This design was run with modified .lib files in place of the original ASAP7 PDK's. Gate delays, capacitances and power were changed (see the excerpt below), so these are not the results of the original ASAP7. The PDK's .lef, .gds and wire RC files are unchanged.

### config.mk
export PLATFORM = asap7
export DESIGN_NAME = addsub_arbiter
export DESIGN_NICKNAME = d
export VERILOG_FILES = /design/src/rtl/addsub_pkg.sv /design/src/rtl/adder_subtractor_4bit.sv /design/src/rtl/addsub_arbiter_rr_arbiter.sv /design/src/rtl/addsub_arbiter.sv
export SDC_FILE = /design/constraint.sdc
export NUM_CORES = 1
export LEC_CHECK = 0
export BUFFER_PORTS_ARGS = -buffer_cell BUFx4_ASAP7_75t_R
export CORE_MARGIN = 1
export CORE_UTILIZATION = 43
export CORNER = TC
export DETAILED_ROUTE_END_ITERATION = 10
export PLACE_DENSITY = 0.69
export SYNTH_ARGS = -nofsm -noshare
export SYNTH_HDL_FRONTEND = slang
export SYNTH_HIERARCHICAL = 1
export SYNTH_MINIMUM_KEEP_SIZE = 0
export SYNTH_SLANG_ARGS = --single-unit
export TC_NLDM_LIB_FILES = /design/modified/asap7sc7p5t_AO_RVT_TT_nldm_211120.lib /design/modified/asap7sc7p5t_INVBUF_RVT_TT_nldm_220122.lib /design/modified/asap7sc7p5t_OA_RVT_TT_nldm_211120.lib /design/modified/asap7sc7p5t_SIMPLE_RVT_TT_nldm_211120.lib /design/modified/asap7sc7p5t_SEQ_RVT_TT_nldm_220123.lib
### constraint.sdc
# times in ps, capacitances in fF
create_clock -name clk -period 360 [get_ports clk]
set_input_delay 18 -clock clk [delete_from_list [all_inputs] [get_ports clk]]
set_output_delay 18 -clock clk [all_outputs]
set_load 2 [all_outputs]
### src/rtl/addsub_pkg.sv
// Shared types and constants for the add/subtract arbiter slice.
package addsub_pkg;

    typedef enum logic [1:0] {
        IDLE = 2'd0,
        EXEC = 2'd1,
        RESP = 2'd2
    } state_t;

    localparam logic OP_ADD = 1'b0;
    localparam logic OP_SUB = 1'b1;
    localparam int   DW     = 4;

endpackage

### src/rtl/adder_subtractor_4bit.sv
// 4-bit ripple adder/subtractor; M=1 subtracts via two's complement.
// bout is the carry for add and the borrow for subtract.
module adder_subtractor_4bit (
    input  logic [3:0] a,
    input  logic [3:0] b,
    input  logic       M,
    output logic [3:0] d,
    output logic       bout
);

    logic [3:0] bx;
    logic [4:0] c;

    assign bx = b ^ {4{M}};

    always_comb begin
        c    = '0;
        d    = '0;
        c[0] = M;
        for (int i = 0; i < 4; i++) begin
            d[i]   = a[i] ^ bx[i] ^ c[i];
            c[i+1] = (a[i] & bx[i]) | (c[i] & (a[i] ^ bx[i]));
        end
    end

    // Carry out of a-b+... is the inverse of the borrow.
    assign bout = c[4] ^ M;

endmodule

### src/rtl/addsub_arbiter_rr_arbiter.sv
// Round-robin grant: first requester at or after last_grant+1, wrapping.
module rr_arbiter #(
    parameter int N_REQ = 4,
    parameter int IDW   = $clog2(N_REQ)
) (
    input  logic [N_REQ-1:0] req,
    input  logic [IDW-1:0]   last_grant,
    input  logic             en,
    output logic [N_REQ-1:0] grant,
    output logic [IDW-1:0]   grant_id
);

    logic           found;
    logic [IDW-1:0] idx;

    always_comb begin
        grant    = '0;
        grant_id = '0;
        found    = 1'b0;
        idx      = '0;
        for (int k = 1; k <= N_REQ; k++) begin
            idx = IDW'((int'(last_grant) + k) % N_REQ);
            if (en && !found && req[idx]) begin
                grant[idx] = 1'b1;
                grant_id   = idx;
                found      = 1'b1;
            end
        end
    end

endmodule

### src/rtl/addsub_arbiter.sv
// Shares one adder_subtractor_4bit between N_REQ requesters: round-robin
// accept, one execute cycle, then a held response until rsp_ready.
module addsub_arbiter
    import addsub_pkg::*;
#(
    parameter int N_REQ = 4,
    parameter int IDW   = $clog2(N_REQ)
) (
    input  logic                clk,
    input  logic                rst,
    input  logic [N_REQ-1:0]    req_valid,
    output logic [N_REQ-1:0]    req_ready,
    input  logic [4*N_REQ-1:0]  req_a,
    input  logic [4*N_REQ-1:0]  req_b,
    input  logic [N_REQ-1:0]    req_m,
    output logic                rsp_valid,
    input  logic                rsp_ready,
    output logic [IDW-1:0]      rsp_id,
    output logic [3:0]          rsp_d,
    output logic                rsp_bout,
    output logic                busy
);

    state_t           state, state_nxt;
    logic [IDW-1:0]   last_grant;
    logic [N_REQ-1:0] grant;
    logic [IDW-1:0]   grant_id;
    logic             accept;

    logic [DW-1:0]    sel_a, sel_b;
    logic             sel_m;

    logic [DW-1:0]    op_a_p0, op_b_p0;
    logic             op_m_p0;
    logic [IDW-1:0]   op_id_p0;

    logic [DW-1:0]    dp_d;
    logic             dp_bout;

    rr_arbiter #(.N_REQ(N_REQ), .IDW(IDW)) u_arb (
        .req        (req_valid),
        .last_grant (last_grant),
        .en         (state == IDLE),
        .grant      (grant),
        .grant_id   (grant_id)
    );

    assign accept    = |grant;
    assign req_ready = grant;
    assign rsp_valid = (state == RESP);
    assign busy      = (state != IDLE);

    always_comb begin
        sel_a = '0;
        sel_b = '0;
        sel_m = OP_ADD;
        for (int i = 0; i < N_REQ; i++) begin
            if (grant[i]) begin
                sel_a = req_a[i*DW +: DW];
                sel_b = req_b[i*DW +: DW];
                sel_m = req_m[i];
            end
        end
    end

    always_comb begin
        state_nxt = state;
        case (state)
            IDLE:    if (accept)    state_nxt = EXEC;
            EXEC:                   state_nxt = RESP;
            RESP:    if (rsp_ready) state_nxt = IDLE;
            default:                state_nxt = IDLE;
        endcase
    end

    always_ff @(posedge clk or posedge rst) begin
        if (rst) begin
            state      <= IDLE;
            last_grant <= IDW'(N_REQ - 1);
        end else begin
            state <= state_nxt;
            if (accept) last_grant <= grant_id;
        end
    end

    // Stage p0: operands captured at the handshake, feed the datapath in EXEC
    always_ff @(posedge clk) begin
        if (accept) begin
            op_a_p0  <= sel_a;
            op_b_p0  <= sel_b;
            op_m_p0  <= sel_m;
            op_id_p0 <= grant_id;
        end
    end

    adder_subtractor_4bit u_dp (
        .a    (op_a_p0),
        .b    (op_b_p0),
        .M    (op_m_p0),
        .d    (dp_d),
        .bout (dp_bout)
    );

    // Result stage: registered at the end of EXEC, held through RESP
    always_ff @(posedge clk or posedge rst) begin
        if (rst) begin
            rsp_id   <= '0;
            rsp_d    <= '0;
            rsp_bout <= 1'b0;
        end else if (state == EXEC) begin
            rsp_id   <= op_id_p0;
            rsp_d    <= dp_d;
            rsp_bout <= dp_bout;
        end
    end

endmodule

### asap7_excerpts/config.mk
# From asap7/config.mk (excerpt)
# A value set with ?= is a default, which the design's own settings replace.
export DONT_USE_CELLS          = *x1p*_ASAP7* *xp*_ASAP7*
export DONT_USE_CELLS          += SDF* ICG*
export IO_PLACER_H             ?= M4
export IO_PLACER_V             ?= M5
export MIN_ROUTING_LAYER       ?= M2
export MIN_CLK_ROUTING_LAYER   ?= M4
export MAX_ROUTING_LAYER       ?= M7
### asap7_excerpts/tech.lef
# From asap7/lef/asap7_tech_1x_201209.lef (excerpt)
LAYER M1
  TYPE ROUTING ;
  DIRECTION VERTICAL ;
  PITCH 0.036 ;
  WIDTH 0.018 ;
END M1
LAYER M2
  TYPE ROUTING ;
  DIRECTION HORIZONTAL ;
  WIDTH 0.018 ;
  PITCH 0.045 0.036 ;
END M2
LAYER M3
  TYPE ROUTING ;
  DIRECTION VERTICAL ;
  PITCH 0.036 ;
  WIDTH 0.018 ;
END M3
LAYER M4
  TYPE ROUTING ;
  DIRECTION HORIZONTAL ;
  PITCH 0.048 ;
  WIDTH 0.024 ;
END M4
LAYER M5
  TYPE ROUTING ;
  DIRECTION VERTICAL ;
  PITCH 0.048 ;
  WIDTH 0.024 ;
END M5
LAYER M6
  TYPE ROUTING ;
  DIRECTION HORIZONTAL ;
  PITCH 0.064 ;
  WIDTH 0.032 ;
END M6
LAYER M7
  TYPE ROUTING ;
  DIRECTION VERTICAL ;
  PITCH 0.064 ;
  WIDTH 0.032 ;
  TYPE ROUTING ;
  DIRECTION VERTICAL ;
END M7
# From asap7/lef/asap7sc7p5t_28_R_1x_220121a.lef (excerpt)
SITE asap7sc7p5t
  CLASS CORE ;
  SIZE 0.054 BY 0.270 ;
END asap7sc7p5t
### asap7_excerpts/setRC.tcl
# From asap7/setRC.tcl (excerpt)
# kohm/um and fF/um, for estimates until the routed wires are extracted.
set_layer_rc -layer M2 -resistance 4.62311E-02 -capacitance 1.84542E-01
set_layer_rc -layer M3 -resistance 3.63251E-02 -capacitance 1.53955E-01
set_layer_rc -layer M4 -resistance 2.03083E-02 -capacitance 1.89434E-01
set_layer_rc -layer M5 -resistance 1.93005E-02 -capacitance 1.71593E-01
set_layer_rc -layer M6 -resistance 1.18619E-02 -capacitance 1.76146E-01
set_layer_rc -layer M7 -resistance 1.25311E-02 -capacitance 1.47030E-01
set_wire_rc -signal -resistance 3.23151E-02 -capacitance 1.73323E-01
set_wire_rc -clock -resistance 5.13971E-02 -capacitance 1.44549E-01
### asap7_excerpts/modified/cells.lib
/* modified .lib (not the original values) */
/* Excerpt of the modified library that the flow read. It holds, for a selection of cell families,
   the type with the most total area after synthesis (run 1). Some cells of the worst setup path
   after layout (run 1) are included. Delay tables are given for some arcs of that path, cut to the
   rows and columns near its slews and loads. Of an arc's conditions, only those that set its delay
   on the path are kept. The other tables are samples, cut to their first index points. All files
   have the units and conditions of the first. Everything else is left out. */
/* /design/modified/asap7sc7p5t_AO_RVT_TT_nldm_211120.lib (modified) */
library (asap7sc7p5t_AO_RVT_TT_nldm_211120) {
  delay_model : table_lookup;
  capacitive_load_unit (1,ff);
  leakage_power_unit : "1pW";
  time_unit : "1ps";
  voltage_unit : "1V";
  nom_voltage : 0.7;
  lu_table_template (delay_template_7x7_x1) {
    variable_1 : input_net_transition;
    variable_2 : total_output_net_capacitance;
  }
  power_lut_template (power_template_7x7_x1) {
    variable_1 : input_transition_time;
    variable_2 : total_output_net_capacitance;
  }
  cell (AO21x1_ASAP7_75t_R) {
    area : 0.08748;
    leakage_power () {
      value : 78.8665;
    }
    pin (Y) {
      direction : output;
      function : "(A1 * A2) + (B)";
      internal_power () {
        related_pin : "B";
        when : "(!A1 * !A2)";
        rise_power (power_template_7x7_x1) {
          index_1 ("5, 10, 20");
          index_2 ("0.72, 1.44, 2.88");
          values ( \
            "0.127351, 0.132459, 0.136641", \
            "0.122109, 0.126929, 0.131264", \
            "0.116973, 0.121035, 0.126507" \
          );
        }
      }
    }
    pin (A1) {
      direction : input;
      capacitance : 0.800676;
    }
    pin (A2) {
      direction : input;
      capacitance : 0.820829;
    }
    pin (B) {
      direction : input;
      capacitance : 0.821861;
    }
  }
  cell (AO32x1_ASAP7_75t_R) {
    area : 0.11664;
    pin (Y) {
      direction : output;
      function : "(A1 * A2 * A3) + (B1 * B2)";
      timing () {
        related_pin : "A3";
        timing_sense : positive_unate;
        timing_type : combinational;
        when : "(A1 * A2 * B1 * !B2)";
        cell_fall (delay_template_7x7_x1) {
          index_1 ("10, 20");
          index_2 ("0.72, 1.44");
          values ( \
            "23.4407, 26.0194", \
            "25.4402, 28.0253" \
          );
        }
      }
    }
    pin (A1) {
      direction : input;
      capacitance : 0.723455;
    }
    pin (A2) {
      direction : input;
      capacitance : 0.600296;
    }
    pin (A3) {
      direction : input;
      capacitance : 0.670071;
    }
    pin (B1) {
      direction : input;
      capacitance : 0.637993;
    }
    pin (B2) {
      direction : input;
      capacitance : 0.577632;
    }
  }
}
/* /design/modified/asap7sc7p5t_INVBUF_RVT_TT_nldm_220122.lib (modified) */
library (asap7sc7p5t_INVBUF_RVT_TT_nldm_211120) {
  lu_table_template (delay_template_7x7_x1) {
    variable_1 : input_net_transition;
    variable_2 : total_output_net_capacitance;
  }
  cell (BUFx2_ASAP7_75t_R) {
    area : 0.0729;
    leakage_power () {
      value : 88.6769;
    }
    pin (Y) {
      direction : output;
      function : "A";
    }
    pin (A) {
      direction : input;
      capacitance : 0.587707;
    }
  }
  cell (BUFx3_ASAP7_75t_R) {
    area : 0.08748;
    pin (Y) {
      direction : output;
      function : "A";
      timing () {
        related_pin : "A";
        timing_sense : positive_unate;
        timing_type : combinational;
        cell_rise (delay_template_7x7_x1) {
          index_1 ("80, 160");
          index_2 ("5.76, 11.52");
          values ( \
            "28.4818, 34.1731", \
            "35.5422, 41.2464" \
          );
        }
      }
    }
    pin (A) {
      direction : input;
      capacitance : 0.692549;
    }
  }
  cell (INVx1_ASAP7_75t_R) {
    area : 0.04374;
    leakage_power () {
      value : 64.4601;
    }
    pin (Y) {
      direction : output;
      function : "!A";
      timing () {
        related_pin : "A";
        timing_sense : negative_unate;
        timing_type : combinational;
        cell_rise (delay_template_7x7_x1) {
          index_1 ("20, 40");
          index_2 ("11.52, 23.04, 46.08");
          values ( \
            "44.0334, 80.4048, 152.921", \
            "50.0104, 86.2384, 159.033" \
          );
        }
      }
    }
    pin (A) {
      direction : input;
      capacitance : 0.768711;
    }
  }
}
/* /design/modified/asap7sc7p5t_OA_RVT_TT_nldm_211120.lib (modified) */
library (asap7sc7p5t_OA_RVT_TT_nldm_211120) {
  lu_table_template (delay_template_7x7_x1) {
    variable_1 : input_net_transition;
    variable_2 : total_output_net_capacitance;
  }
  power_lut_template (power_template_7x7_x1) {
    variable_1 : input_transition_time;
    variable_2 : total_output_net_capacitance;
  }
  cell (OA21x2_ASAP7_75t_R) {
    area : 0.10206;
    leakage_power () {
      value : 122.697;
    }
    pin (Y) {
      direction : output;
      function : "(A1 * B) + (A2 * B)";
      timing () {
        related_pin : "B";
        timing_sense : positive_unate;
        timing_type : combinational;
        when : "(A1 * !A2)";
        cell_fall (delay_template_7x7_x1) {
          index_1 ("5, 10, 20");
          index_2 ("1.44, 2.88, 5.76");
          values ( \
            "9.2999, 10.9431, 13.7777", \
            "10.2906, 11.9323, 14.7662", \
            "12.2691, 13.9108, 16.7559" \
          );
        }
      }
      internal_power () {
        related_pin : "B";
        when : "(!A1 * A2)";
        rise_power (power_template_7x7_x1) {
          index_1 ("5, 10");
          index_2 ("1.44, 2.88, 5.76");
          values ( \
            "0.300356, 0.31487, 0.329597", \
            "0.293953, 0.30803, 0.323132" \
          );
        }
      }
    }
    pin (A1) {
      direction : input;
      capacitance : 0.709996;
    }
    pin (A2) {
      direction : input;
      capacitance : 0.74866;
    }
    pin (B) {
      direction : input;
      capacitance : 0.732997;
    }
  }
}
/* /design/modified/asap7sc7p5t_SIMPLE_RVT_TT_nldm_211120.lib (modified) */
library (asap7sc7p5t_SIMPLE_RVT_TT_nldm_211120) {
  lu_table_template (delay_template_7x7_x1) {
    variable_1 : input_net_transition;
    variable_2 : total_output_net_capacitance;
  }
  cell (AND3x1_ASAP7_75t_R) {
    area : 0.08748;
    leakage_power () {
      value : 107.813;
    }
    pin (Y) {
      direction : output;
      function : "(A * B * C)";
    }
    pin (A) {
      direction : input;
      capacitance : 0.583857;
    }
    pin (B) {
      direction : input;
      capacitance : 0.547485;
    }
    pin (C) {
      direction : input;
      capacitance : 0.546767;
    }
  }
  cell (AND4x2_ASAP7_75t_R) {
    area : 0.11664;
    pin (Y) {
      direction : output;
      function : "(A * B * C * D)";
      timing () {
        related_pin : "C";
        timing_sense : positive_unate;
        timing_type : combinational;
        cell_rise (delay_template_7x7_x1) {
          index_1 ("10, 20, 40");
          index_2 ("11.52, 23.04");
          values ( \
            "42.7105, 59.0721", \
            "43.9843, 60.3528", \
            "46.3796, 62.7583" \
          );
        }
      }
    }
    pin (A) {
      direction : input;
      capacitance : 0.588161;
    }
    pin (B) {
      direction : input;
      capacitance : 0.545643;
    }
    pin (C) {
      direction : input;
      capacitance : 0.543196;
    }
    pin (D) {
      direction : input;
      capacitance : 0.560158;
    }
  }
  cell (FAx1_ASAP7_75t_R) {
    area : 0.20412;
    leakage_power () {
      value : 120.948;
    }
    pin (CON) {
      direction : output;
      function : "(!A * !B) + (!A * !CI) + (!B * !CI)";
      timing () {
        related_pin : "A";
        timing_sense : negative_unate;
        timing_type : combinational;
        cell_rise (delay_template_7x7_x1) {
          index_1 ("5, 10, 20");
          index_2 ("0.72, 1.44");
          values ( \
            "18.8464, 24.3749", \
            "20.4163, 25.9976", \
            "23.2253, 28.7996" \
          );
        }
      }
    }
    pin (SN) {
      direction : output;
      function : "(A * B * !CI) + (A * !B * CI) + (!A * B * CI) + (!A * !B * !CI)";
    }
    pin (A) {
      direction : input;
      capacitance : 1.8635;
    }
    pin (B) {
      direction : input;
      capacitance : 2.03664;
    }
    pin (CI) {
      direction : input;
      capacitance : 1.52435;
    }
  }
  cell (NAND2x1_ASAP7_75t_R) {
    area : 0.08748;
    leakage_power () {
      value : 110.395;
    }
    pin (Y) {
      direction : output;
      function : "(!A) + (!B)";
    }
    pin (A) {
      direction : input;
      capacitance : 1.0793;
    }
    pin (B) {
      direction : input;
      capacitance : 1.07946;
    }
  }
  cell (NAND2x2_ASAP7_75t_R) {
    area : 0.1458;
    pin (Y) {
      direction : output;
      function : "(!A) + (!B)";
      timing () {
        related_pin : "A";
        timing_sense : negative_unate;
        timing_type : combinational;
        cell_fall (delay_template_7x7_x1) {
          index_1 ("10, 20, 40");
          index_2 ("1.44, 2.88, 5.76");
          values ( \
            "6.13132, 7.62783, 10.5556", \
            "7.3668, 9.12401, 12.2692", \
            "9.14928, 11.3275, 15.025" \
          );
        }
      }
    }
    pin (A) {
      direction : input;
      capacitance : 2.09503;
    }
    pin (B) {
      direction : input;
      capacitance : 2.22308;
    }
  }
  cell (NOR2x1_ASAP7_75t_R) {
    area : 0.08748;
    leakage_power () {
      value : 77.139;
    }
    pin (Y) {
      direction : output;
      function : "(!A * !B)";
      timing () {
        related_pin : "A";
        timing_sense : negative_unate;
        timing_type : combinational;
        cell_rise (delay_template_7x7_x1) {
          index_1 ("5, 10");
          index_2 ("0.72, 1.44, 2.88");
          values ( \
            "6.36236, 8.28569, 12.0747", \
            "7.39311, 9.33163, 13.1403" \
          );
        }
      }
    }
    pin (A) {
      direction : input;
      capacitance : 1.01137;
    }
    pin (B) {
      direction : input;
      capacitance : 1.02735;
    }
  }
  cell (OR2x2_ASAP7_75t_R) {
    area : 0.08748;
    pin (Y) {
      direction : output;
      function : "(A) + (B)";
      timing () {
        related_pin : "A";
        timing_sense : positive_unate;
        timing_type : combinational;
        cell_rise (delay_template_7x7_x1) {
          index_1 ("40, 80, 160");
          index_2 ("1.44, 2.88");
          values ( \
            "24.1707, 26.9394", \
            "30.8241, 33.6881", \
            "39.9513, 43.0545" \
          );
        }
      }
    }
    pin (A) {
      direction : input;
      capacitance : 0.491515;
    }
    pin (B) {
      direction : input;
      capacitance : 0.505141;
    }
  }
  cell (OR3x1_ASAP7_75t_R) {
    area : 0.08748;
    leakage_power () {
      value : 63.2234;
    }
    pin (Y) {
      direction : output;
      function : "(A) + (B) + (C)";
    }
    pin (A) {
      direction : input;
      capacitance : 0.573764;
    }
    pin (B) {
      direction : input;
      capacitance : 0.53647;
    }
    pin (C) {
      direction : input;
      capacitance : 0.536748;
    }
  }
  cell (TIEHIx1_ASAP7_75t_R) {
    area : 0.04374;
    leakage_power () {
      value : 0.903138;
    }
    pin (H) {
      direction : output;
      function : "1";
    }
  }
  cell (XNOR2x1_ASAP7_75t_R) {
    area : 0.17496;
    leakage_power () {
      value : 197.496;
    }
    pin (Y) {
      direction : output;
      function : "(A * B) + (!A * !B)";
      timing () {
        related_pin : "A";
        timing_sense : positive_unate;
        timing_type : combinational;
        when : "B";
        cell_rise (delay_template_7x7_x1) {
          index_1 ("5, 10, 20");
          index_2 ("0.72, 1.44, 2.88");
          values ( \
            "16.9637, 18.876, 21.9275", \
            "18.227, 20.0553, 23.1768", \
            "20.982, 22.8011, 25.9593" \
          );
        }
      }
    }
    pin (A) {
      direction : input;
      capacitance : 1.53476;
    }
    pin (B) {
      direction : input;
      capacitance : 1.53151;
    }
  }
}
/* /design/modified/asap7sc7p5t_SEQ_RVT_TT_nldm_220123.lib (modified) */
library (asap7sc7p5t_SEQ_RVT_TT_nldm_220123) {
  lu_table_template (delay_template_7x7) {
    variable_1 : input_net_transition;
    variable_2 : total_output_net_capacitance;
  }
  power_lut_template (passive_power_template_7x1) {
    variable_1 : input_transition_time;
  }
  cell (DFFASRHQNx1_ASAP7_75t_R) {
    area : 0.37908;
    leakage_power () {
      value : 184.675;
    }
    pin (QN) {
      direction : output;
      function : "IQN";
      timing () {
        related_pin : "CLK";
        timing_sense : non_unate;
        timing_type : rising_edge;
        cell_fall (delay_template_7x7) {
          index_1 ("10, 20, 40, 80");
          index_2 ("0.72, 1.44, 2.88");
          values ( \
            "34.0375, 37.7105, 43.4356", \
            "36.1527, 39.8266, 45.5529", \
            "39.7172, 43.3956, 49.1236", \
            "44.8825, 48.5731, 54.3027" \
          );
        }
      }
    }
    pin (CLK) {
      direction : input;
      capacitance : 0.611027;
      internal_power () {
        when : "(!D * !RESETN * !SETN * !QN)";
        rise_power (passive_power_template_7x1) {
          index_1 ("5, 10");
          values ( \
            "0.3845, 0.380316" \
          );
        }
      }
    }
    pin (D) {
      direction : input;
      capacitance : 0.741416;
    }
    pin (RESETN) {
      direction : input;
      capacitance : 0.976523;
    }
    pin (SETN) {
      direction : input;
      capacitance : 1.42487;
    }
    ff (IQN,IQNN) {
      clear : "!SETN";
      clocked_on : "CLK";
      next_state : "!D";
      preset : "!RESETN";
    }
  }
}
The following results are with the modified .lib, not the original.
Word level (Yosys, flattened, before mapping) --
Cells that the tools add are included.
Word-level totals: output and inout bits 13, memories kept 0, bits in read-only memories 0, latch bits 0, bits in writable memories 0, input port bits 43, register bits after elaboration 22, word-level logic and storage cells 110
Cells by class: reduce and logical (&&, ||, !) cells 18, shift-type cells 0, magnitude comparators 8, equal/unequal tests 4, add/subtract/negate cells 4, bitwise logic cells 25, divide/modulo/power cells 0, mux-type cells 42, $mul 0
Operators by type and width (number):
- two-way mux 4 bit | 12
- two-way mux 1 bit | 15
- less-than comparator 2 x 3 -> 1 bit (second input constant) | 4
- two-way mux 2 bit | 6
- OR 4 bit | 3
- logical AND 1 bit | 11
- XOR 1 bit | 9
- AND 1 bit | 8
- binary-select mux 1 bit (select 2 bit) | 4
- demux 1 bit (select 2 bit) | 4
- >= comparator 2 x 1 -> 1 bit (second input constant) | 4
- case mux 2 bit (3 select lines) | 1
- adder 2 x 1 -> 2 bit (second input constant) | 2
- adder 2 bit (second input constant) | 2
- OR 1 bit | 4
- OR reduction 4 bit | 1
- XOR 4 bit | 1
- logical NOT 1 bit | 3
- equality test 2 x 1 -> 1 bit (second input constant) | 1
- equality test 2 bit (second input constant) | 1
- logical NOT 2 bit | 1
- inequality test 2 x 1 -> 1 bit (second input constant) | 1
- inequality test 2 bit (second input constant) | 1
- AND reduction 2 bit | 1
- nonzero test 2 bit | 1

Logic depth before layout (Yosys ltp) --
Gate-level depths: netlist (run 1).
depth in word-level cells 21, mapped depth 11, gate-level depth less buffers 11

Hierarchy --
The synthesis (run 1) kept the hierarchy.
By module, submodules not included:
- addsub_arbiter | sequential area each 7.377 um^2, times used 1, cells each 121, area each 16.388 um^2
- rr_arbiter | sequential area each 0.000 um^2, times used 1, cells each 67, area each 6.459 um^2
- adder_subtractor_4bit | sequential area each 0.000 um^2, times used 1, cells each 15, area each 1.881 um^2

Worst setup path after synthesis (run 1) --
No wires, ideal clock.
path kind reg2reg, start register state[1], end register op_a_p0[3], cell stages (with the launch flop) 12, arrival 254.3 ps, buffers on the path 2, setup slack 93.5 ps, setup time 12.2 ps, clock period less this slack 266.5 ps, data required time 347.8 ps, cells stage by stage DFFASRHQNx1 -> NAND2x1 -> INVx1 -> BUFx2 -> AND2x2 -> AO32x1 -> AO32x1 -> OA22x2 -> INVx4 -> AND4x2 -> BUFx4f -> AO22x1
On the way: elaborated cells on any way between the ends 26, classes of those cells 11 x mux; 3 x bitwise; 12 x reduce/logical
RTL lines:
- from (decl) | line addsub_arbiter.sv:24 | state_t state, state_nxt;
- from (signal assigned) | line addsub_arbiter.sv:81 | state <= state_nxt;
- logical NOT 2 bit * | line addsub_arbiter.sv:43 | .en (state == IDLE),
- logical AND 1 bit | line addsub_arbiter_rr_arbiter.sv:23 | if (en && !found && req[idx]) begin
- two-way mux 1 bit | line addsub_arbiter_rr_arbiter.sv:23
- logical NOT 1 bit | line addsub_arbiter_rr_arbiter.sv:23
- logical AND 1 bit (2 in series) | line addsub_arbiter_rr_arbiter.sv:23
- two-way mux 1 bit | line addsub_arbiter_rr_arbiter.sv:23
- logical NOT 1 bit | line addsub_arbiter_rr_arbiter.sv:23
- logical AND 1 bit (2 in series) | line addsub_arbiter_rr_arbiter.sv:23
- two-way mux 1 bit | line addsub_arbiter_rr_arbiter.sv:23
- logical NOT 1 bit | line addsub_arbiter_rr_arbiter.sv:23
- logical AND 1 bit (2 in series) | line addsub_arbiter_rr_arbiter.sv:23
- two-way mux 4 bit * | line addsub_arbiter_rr_arbiter.sv:23
- via req_ready[3] | line addsub_arbiter.sv:12 | output logic [N_REQ-1:0] req_ready,
- OR reduction 4 bit or two-way mux 4 bit (tied branches) | line addsub_arbiter.sv:48, addsub_arbiter.sv:58
- to (signal assigned) | line addsub_arbiter.sv:89 | op_a_p0 <= sel_a;
- to (decl) | line addsub_arbiter.sv:33 | logic [DW-1:0] op_a_p0, op_b_p0;
Mark *: on every way through the listed nets, which the timed path passes. The rest lies on a longest branch. A chain may end at the register's enable or synchronous reset.

Final worst setup path (run 1) --
start register last_grant[1], end register op_b_p0[1]
On the way: longest elaborated chain between the ends 21, elaborated cells on any way between the ends 57, classes of those cells 4 x add/sub; 8 x order compare; 27 x mux; 3 x bitwise; 15 x reduce/logical
Ends and longest elaborated chain:
- from (decl) | line addsub_arbiter.sv:25 | logic [IDW-1:0] last_grant;
- from (signal assigned) | line addsub_arbiter.sv:79 | last_grant <= IDW'(N_REQ - 1);
- from (signal assigned) | line addsub_arbiter.sv:82 | if (accept) last_grant <= grant_id;
- parallel branches: the longest is 16 deep, another holds less-than comparator 2 x 3 -> 1 bit
- two-way mux 4 bit * | line addsub_arbiter_rr_arbiter.sv:23
- two-way mux 4 bit (4 in series) | line addsub_arbiter.sv:58 | if (grant[i]) begin
- to (signal assigned) | line addsub_arbiter.sv:90 | op_b_p0 <= sel_b;
- to (decl) | line addsub_arbiter.sv:33
Every way passes the cells marked *. The select of a mux whose other input is x is not followed.

The excerpt's cells in the synthesized netlist (run 1) --
Instances and area:
- DFFASRHQNx1 | number 11, total area 4.170 um^2
- AO21x1 | number 19, total area 1.662 um^2
- OA21x2 | number 15, total area 1.531 um^2
- INVx1 | number 34, total area 1.487 um^2
- AND3x1 | number 9, total area 0.787 um^2
- NAND2x1 | number 8, total area 0.700 um^2
- FAx1 | number 3, total area 0.612 um^2
- NOR2x1 | number 7, total area 0.612 um^2
- AO32x1 | number 5, total area 0.583 um^2
- OR3x1 | number 6, total area 0.525 um^2
- OR2x2 | number 5, total area 0.437 um^2
- XNOR2x1 | number 2, total area 0.350 um^2
- BUFx2 | number 4, total area 0.292 um^2
- NAND2x2 | number 1, total area 0.146 um^2
- AND4x2 | number 1, total area 0.117 um^2
- TIEHIx1 | number 1, total area 0.044 um^2
- other types (19) | number 72, total area 10.673 um^2
- total | number 203, total area 24.728 um^2

Worst setup path after layout (run 1), arc by arc --
With extracted wires. A load is pins plus wire; the timer also models wire resistance, so a delay can differ from the table's value at that load.
Launch: path kind reg2reg, launch clock arrival 35.9 ps
Arcs:
- DFFASRHQNx1 | pins CLK to QN, edges rise to fall, wire delay to the input 0.0 ps, input slew 31.5 ps, output load 2.77 fF, arc delay 47.0 ps, arrival at the output 82.9 ps
- INVx1 | pins A to Y, edges fall to rise, wire delay to the input 0.3 ps, input slew 23.9 ps, output load 11.93 fF, arc delay 45.8 ps, arrival at the output 129.0 ps
- BUFx3 | pins A to Y, edges rise to rise, wire delay to the input 1.8 ps, input slew 90.3 ps, output load 6.52 fF, arc delay 30.0 ps, arrival at the output 160.8 ps
- NAND2x2 | pins A to Y, edges rise to fall, wire delay to the input 0.4 ps, input slew 18.4 ps, output load 1.50 fF, arc delay 7.2 ps, arrival at the output 168.3 ps
- OA21x2 | pins B to Y, edges fall to fall, wire delay to the input 0.1 ps, input slew 7.6 ps, output load 2.44 fF, arc delay 10.9 ps, arrival at the output 179.3 ps
- AO32x1 | pins A2 to Y, edges fall to fall, wire delay to the input 0.2 ps, input slew 8.3 ps, output load 1.48 fF, arc delay 24.2 ps, arrival at the output 203.8 ps
- AO32x1 | pins A3 to Y, edges fall to fall, wire delay to the input 0.1 ps, input slew 12.8 ps, output load 0.90 fF, arc delay 24.6 ps, arrival at the output 228.5 ps
- OA22x2 | pins A2 to Y, edges fall to fall, wire delay to the input 0.1 ps, input slew 9.7 ps, output load 12.54 fF, arc delay 24.9 ps, arrival at the output 253.4 ps
- INVx4 | pins A to Y, edges fall to rise, wire delay to the input 2.5 ps, input slew 29.9 ps, output load 7.08 fF, arc delay 15.1 ps, arrival at the output 271.1 ps
- AND4x2 | pins C to Y, edges rise to rise, wire delay to the input 0.4 ps, input slew 18.8 ps, output load 15.37 fF, arc delay 48.1 ps, arrival at the output 319.6 ps
- OR2x2 | pins A to Y, edges rise to rise, wire delay to the input 1.5 ps, input slew 56.3 ps, output load 0.78 fF, arc delay 25.6 ps, arrival at the output 346.7 ps
- OA21x2 | pins A2 to Y, edges rise to rise, wire delay to the input 0.1 ps, input slew 7.9 ps, output load 0.85 fF, arc delay 10.9 ps, arrival at the output 357.7 ps
End of the path: arrival 357.7 ps, data required time 388.1 ps, setup slack 30.4 ps

The following results are with the modified .lib, not the original.
==> impl_metrics.yaml, run 1 <==
yosys:
  ys_seq_area_frac: 0.298
  ys.warnings.count: 34
  syn_avg_cell_area_um2: 0.122
  ys_seq_elements: 22
  synth_cells: 203
  syn_area_um2: 24.7
  synth_cell_type_count: 35
timing:
  setup_tns_ps: 0
  min_period_ps: 330
  clock_skew_ps: 3.67
  hold_viol_final: 0
  fmax_ghz: 3.03
  final.period_utilization: 0.916
  maxSlewViolCount: 0
  rsz0062_at_grt: "false"
  timing_worst_slew_pin_value_ps: 97.1
  setup_viol: 0
  relSlewSlack: 0.697
worst_setup_path:
  r2r_end: "op_b_p0[1]$_DFFE_PP_"
  rrSetupSlack_ps: 30
  end_kind: "flop"
  crit_chain: "INVx1 > BUFx3 > NAND2x2 > OA21x2 > AO32x1 > AO32x1 > OA22x2 > INVx4 > AND4x2 > OR2x2 > OA21x2"
  cp_slowest_cell: "AND4x2"
  arrival_ps: 358
  slowest_delay_ps: 48
  cp_max_fo: 15
  r2r-start: "last_grant[1]$_DFFE_PP1P_"
  cp.required_ps: 388
  crit_path_start_kind: "flop"
  crit_type: "flop to flop"
  worst-r2r-cell-count: 11
final_layout:
  drive_above_1_share: 0.433
  layout_commonest_cell: "BUFx4"
  area_growth_pct: 30.8
  diodes: 0
  final_cell_mix: "55 x BUFx4, 34 x INVx1, 19 x AO21x1"
  final.fill_count: 320
  nNetsFinal: 317
drt:
  drcViolationCount: 0
  drt-total-wl_um: 506
  ant_nets: 0
  wl_per_cell_um: 1.56
  vias: 2029
  drtPass1Iterations: 4
  first_iter_violations: 53
  routed_via_density: 6.26
global_route:
  overflow: 0
  track_usage: 0.0684
  grt_max_degree: 16
  grt_pass1_wl_um: 812
  grt_pass1_vias: 1902
clock_network:
  clock_latency_ps: 36
  cts_resized: 0
  cts_max_path_buffers: 2
  cts_tree: "done"
  htree_levels: 1
  path_clk_slew_ps: 31
  cts_buffers: 3
  cts-root-buf: "BUFx2"
  clock-sinks: 22
floorplan:
  start_util: 0.452
  row_count: 27
  ios: 56
  dieArea_um2: 91.8
  die_w_um: 9.58
  coreArea_um2: 54.7
  die_height_um: 9.58
placed_design:
  gp_congestion: 0.525
  dpl.hpwl_um: 421
  port_buffers: 55
run_status:
  status: "complete, no violations"
worst_hold_path:
  hold_end: "op_b_p0[0]$_DFFE_PP_"
  min_path_type: "input pin to flop"
  min_from: "req_b[12]"
  holdPathStages: 3
flow_run:
  cap_viol_max_count: 0
==> cells in the mapped netlist (all sizes together) <==
cell type,count,area share
OA211,7,0.033
XNOR2,2,0.014
OA21,15,0.062
AND5,2,0.0094
DFFASRHQN,11,0.17
FA,3,0.025
TIEHI,1,0.0018
OR2,5,0.018
OR3,6,0.021
OR4,1,0.0047
NOR2,7,0.025
DFFHQN,11,0.13
NAND2,9,0.034
OAI21,2,0.0094
AND2,8,0.028
AND4,3,0.013
AND3,9,0.032
AO21,20,0.071
AO221,8,0.047
BUF,8,0.033
OA22,5,0.029
INV,37,0.068
AOI21,7,0.033
XOR2,3,0.021
AO22,8,0.045
AO32,5,0.024
==> worst max path at each step <==
stage | startpoint | endpoint | slack, ps | depth (start not counted)
floorplan | state[1]$_DFFE_PP0P_ | op_a_p0[3]$_DFFE_PP_ | 94 | 11
global placement | last_grant[1]$_DFFE_PP1P_ | last_grant[1]$_DFFE_PP1P_ | 38 | 11
detailed placement | last_grant[1]$_DFFE_PP1P_ | last_grant[1]$_DFFE_PP1P_ | 36 | 11
CTS | last_grant[1]$_DFFE_PP1P_ | op_b_p0[1]$_DFFE_PP_ | 34 | 11
global route | last_grant[1]$_DFFE_PP1P_ | op_b_p0[1]$_DFFE_PP_ | 23 | 11
finish | last_grant[1]$_DFFE_PP1P_ | op_b_p0[1]$_DFFE_PP_ | 30 | 11
==> timing repair <==
action	in CTS	in global routing
setup buffers	0	0
endpoints found under the hold margin	1	0
hold buffers	1	0
==> cell families (layout without fill, tap and decap cells) <==
| group | after synthesis | after routing | synth area share |
|---|---|---|---|
| adders and majority gates | 3 | 3 | 0.0248 |
| other | 1 | 11 | 0.00177 |
| and+or+nand+nor | 50 | 50 | 0.185 |
| xor gates and xnor gates | 5 | 5 | 0.0348 |
| DFF | 22 | 22 | 0.298 |
| buffers and inverters | 45 | 102 | 0.101 |
| AOI/OAI and AO/OA | 77 | 77 | 0.354 |
==> cell type report <==
class	instances	area [µm²]	share of cell area
repair buffers	61	6.12	0.189
tie cells	11	0.481	0.0149
well taps	54	1.57	0.0487
flip-flops and latches	22	7.38	0.228
clock buffers	4	0.292	0.00902
inverters	37	1.69	0.0523
multi-input cells	135	14.8	0.458
==> metal layers <==
| metal | GRT usage | routed length [µm] | vias to the layer above |
|---|---|---|---|
| M7 | 0 | 0 | - |
| M6 | 0 | 0 | 0 |
| M5 | 0.0272 | 29 | 0 |
| M4 | 0.0338 | 66 | 26 |
| M3 | 0.124 | 220 | 133 |
| M2 | 0.152 | 190 | 1046 |
| M1 | - | - | 824 |
==> metrics by stage <==
stage	area, µm²	worst slack (ps)	hold slack, ps	utilization	instances
after global placement	32.0	38.3	35.5	0.584	319
final	32.3	30.4	5.74	0.591	324
after global routing	32.3	23.5	3.89	0.591	324
after detailed placement	32.0	36.0	35.8	0.584	319
after floorplan	25.2	93.5	26.5	-	213
after CTS	32.3	34.1	4.92	0.591	324
==> flip-flops by register name, summed over array words and instances (netlist names) <==
name,count
last_grant,2
op_a_p0,4
op_b_p0,4
op_id_p0,2
op_m_p0,1
rsp_bout,1
rsp_d,4
rsp_id,2
state,2
==> critical path, delay by kind of cell, from the launching register on <==
family,cells,cell delay [ps]
buf+inv,3,91
simple gates,3,81
compound gates,5,95
flops,1,47
Power of run 1 is left out: the tool's default activity adds up to more than one toggle a clock period on the data nets, which glitch-free logic cannot reach.
==> run 2: changes to the inputs <==
- CELL_PAD_IN_SITES_DETAIL_PLACEMENT: not set -> 1
- CELL_PAD_IN_SITES_GLOBAL_PLACEMENT: not set -> 2
- CORE_UTILIZATION: 43 -> 32
- PLACE_DENSITY: 0.69 -> not set
- PLACE_DENSITY_LB_ADDON: not set -> 0.1
The following results are with the modified .lib, not the original.
==> run 2 against run 1 <==
- global-route usage down 0.50 points
- first-iteration DRC count up 13%
- non-clock buffer count unchanged
- via count unchanged
==> impl_metrics.yaml, run 2 (synthesis results as in run 1) <==
timing:
  hold_viol_final: 0
  timing_worst_slew_pin_value_ps: 99.6
  setup_viol: 0
  clock_skew_ps: 3.32
  min_period_ps: 327
  rsz0062_at_grt: "false"
  setup_tns_ps: 0
  final.period_utilization: 0.907
  maxSlewViolCount: 0
  relSlewSlack: 0.689
  fmax_ghz: 3.06
global_route:
  grt_pass1_wl_um: 945
  m3_usage: 0.120
  use_m2: 0.144
  grt_pass1_vias: 2116
  track_usage: 0.0634
  grt_max_degree: 16
  m4_usage: 0.0253
  overflow: 0
  top_usage_layer: "M2"
placed_design:
  gp_congestion: 0.520
  port_buffers: 55
  dpl.hpwl_um: 480
drt:
  wl_m3_um: 257
  drtPass1Iterations: 3
  vias: 2029
  routed_via_density: 6.07
  wl_m2_um: 231
  ant_nets: 0
  drcViolationCount: 0
  drt-total-wl_um: 571
  wl_per_cell_um: 1.71
  first_iter_violations: 60
  route.m4.wl_um: 55
floorplan:
  dieArea_um2: 116
  row_count: 32
  ios: 56
  start_util: 0.327
  die_height_um: 10.8
  coreArea_um2: 75.6
  die_w_um: 10.8
final_layout:
  reg.largest.list: "op_a_p0 (4), op_b_p0 (4), rsp_d (4)"
  area_growth_pct: 32.1
  diodes: 0
  final_cell_mix: "55 x BUFx4, 34 x INVx1, 19 x AO21x1"
  layout_commonest_cell: "BUFx4"
  drive_above_1_share: 0.433
  nNetsFinal: 317
flow_run:
  cap_viol_max_count: 0
clock_network:
  cts-root-buf: "BUFx2"
  postCtsHoldBufs: 1
  cts_setup_buffers: 0
  clock-sinks: 22
  cts_tree: "done"
  cts_max_path_buffers: 2
  clock_latency_ps: 37
  cts_resized: 0
  cts_buffers: 3
  path_clk_slew_ps: 33
  htree_levels: 1
run_status:
  status: "complete, no violations"
worst_setup_path:
  end_kind: "flop"
  cp.required_ps: 388
  crit_type: "flop to flop"
  arrival_ps: 354
  crit_path_start_kind: "flop"
  cp_max_fo: 15
worst_hold_path:
  min_path_type: "input pin to flop"
==> run 2: changes by cell type in the layout (fill, tap and decap cells not counted) <==
cell and delta:
BUFx4f +1, BUFx2 -1
==> run 2: worst paths after layout <==
kind	depth (start not counted)	from	slack, ps	endpoint
max	10	last_grant[1]$_DFFE_PP1P_	33	last_grant[0]$_DFFE_PP1P_
min	3	req_b[12]	5	op_b_p0[0]$_DFFE_PP_
max reg2reg	10	last_grant[1]$_DFFE_PP1P_	33	last_grant[0]$_DFFE_PP1P_
min reg2reg	1	op_id_p0[0]$_DFFE_PP_	35	op_id_p0[0]$_DFFE_PP_
max in group asynchronous	2	rst	312	last_grant[0]$_DFFE_PP1P_
min in group asynchronous	2	rst	10	rsp_id[0]$_DFFE_PP0P_
==> run 2: cell type report <==
type,instances,area (µm²)
fillers,521,42.9
multi-input cells,135,14.8
flip-flops and latches,22,7.38
repair buffers,61,6.12
well taps,64,1.87
inverters,37,1.69
tie cells,11,0.481
clock buffers,4,0.335
==> run 2: metrics by stage <==
step	worst slack (ps)	hold slack [ps]	utilization	instances	cell area [µm²]
floorplan	93.5	26.5	-	213	25.2
finish	33.5	4.87	0.432	334	32.7
global placement	45.1	35.7	0.427	329	32.3
global route	21.8	2.47	0.432	334	32.7
CTS	38.1	4.56	0.432	334	32.7
detailed placement	38.8	36.2	0.427	329	32.3
==> run 2: critical path, cell delays in order (launching register included) <==
cell	delay [ps]
DFFASRHQNx1	47
INVx1	43
INVx1	31
AND3x1	16
OR3x1	27
AND4x1	18
OA22x2	27
INVx4	16
AND4x2	48
NOR2x1	22
AOI21x1	13
==> run 2: per-layer routing <==
metal  vias up  part of all wire
M6           0                 0
M4          26             0.096
M1         825                 -
M3          94              0.45
M2        1084              0.40
M7           -                 0
M5           0             0.047
Power of run 2 is left out for the same reason.
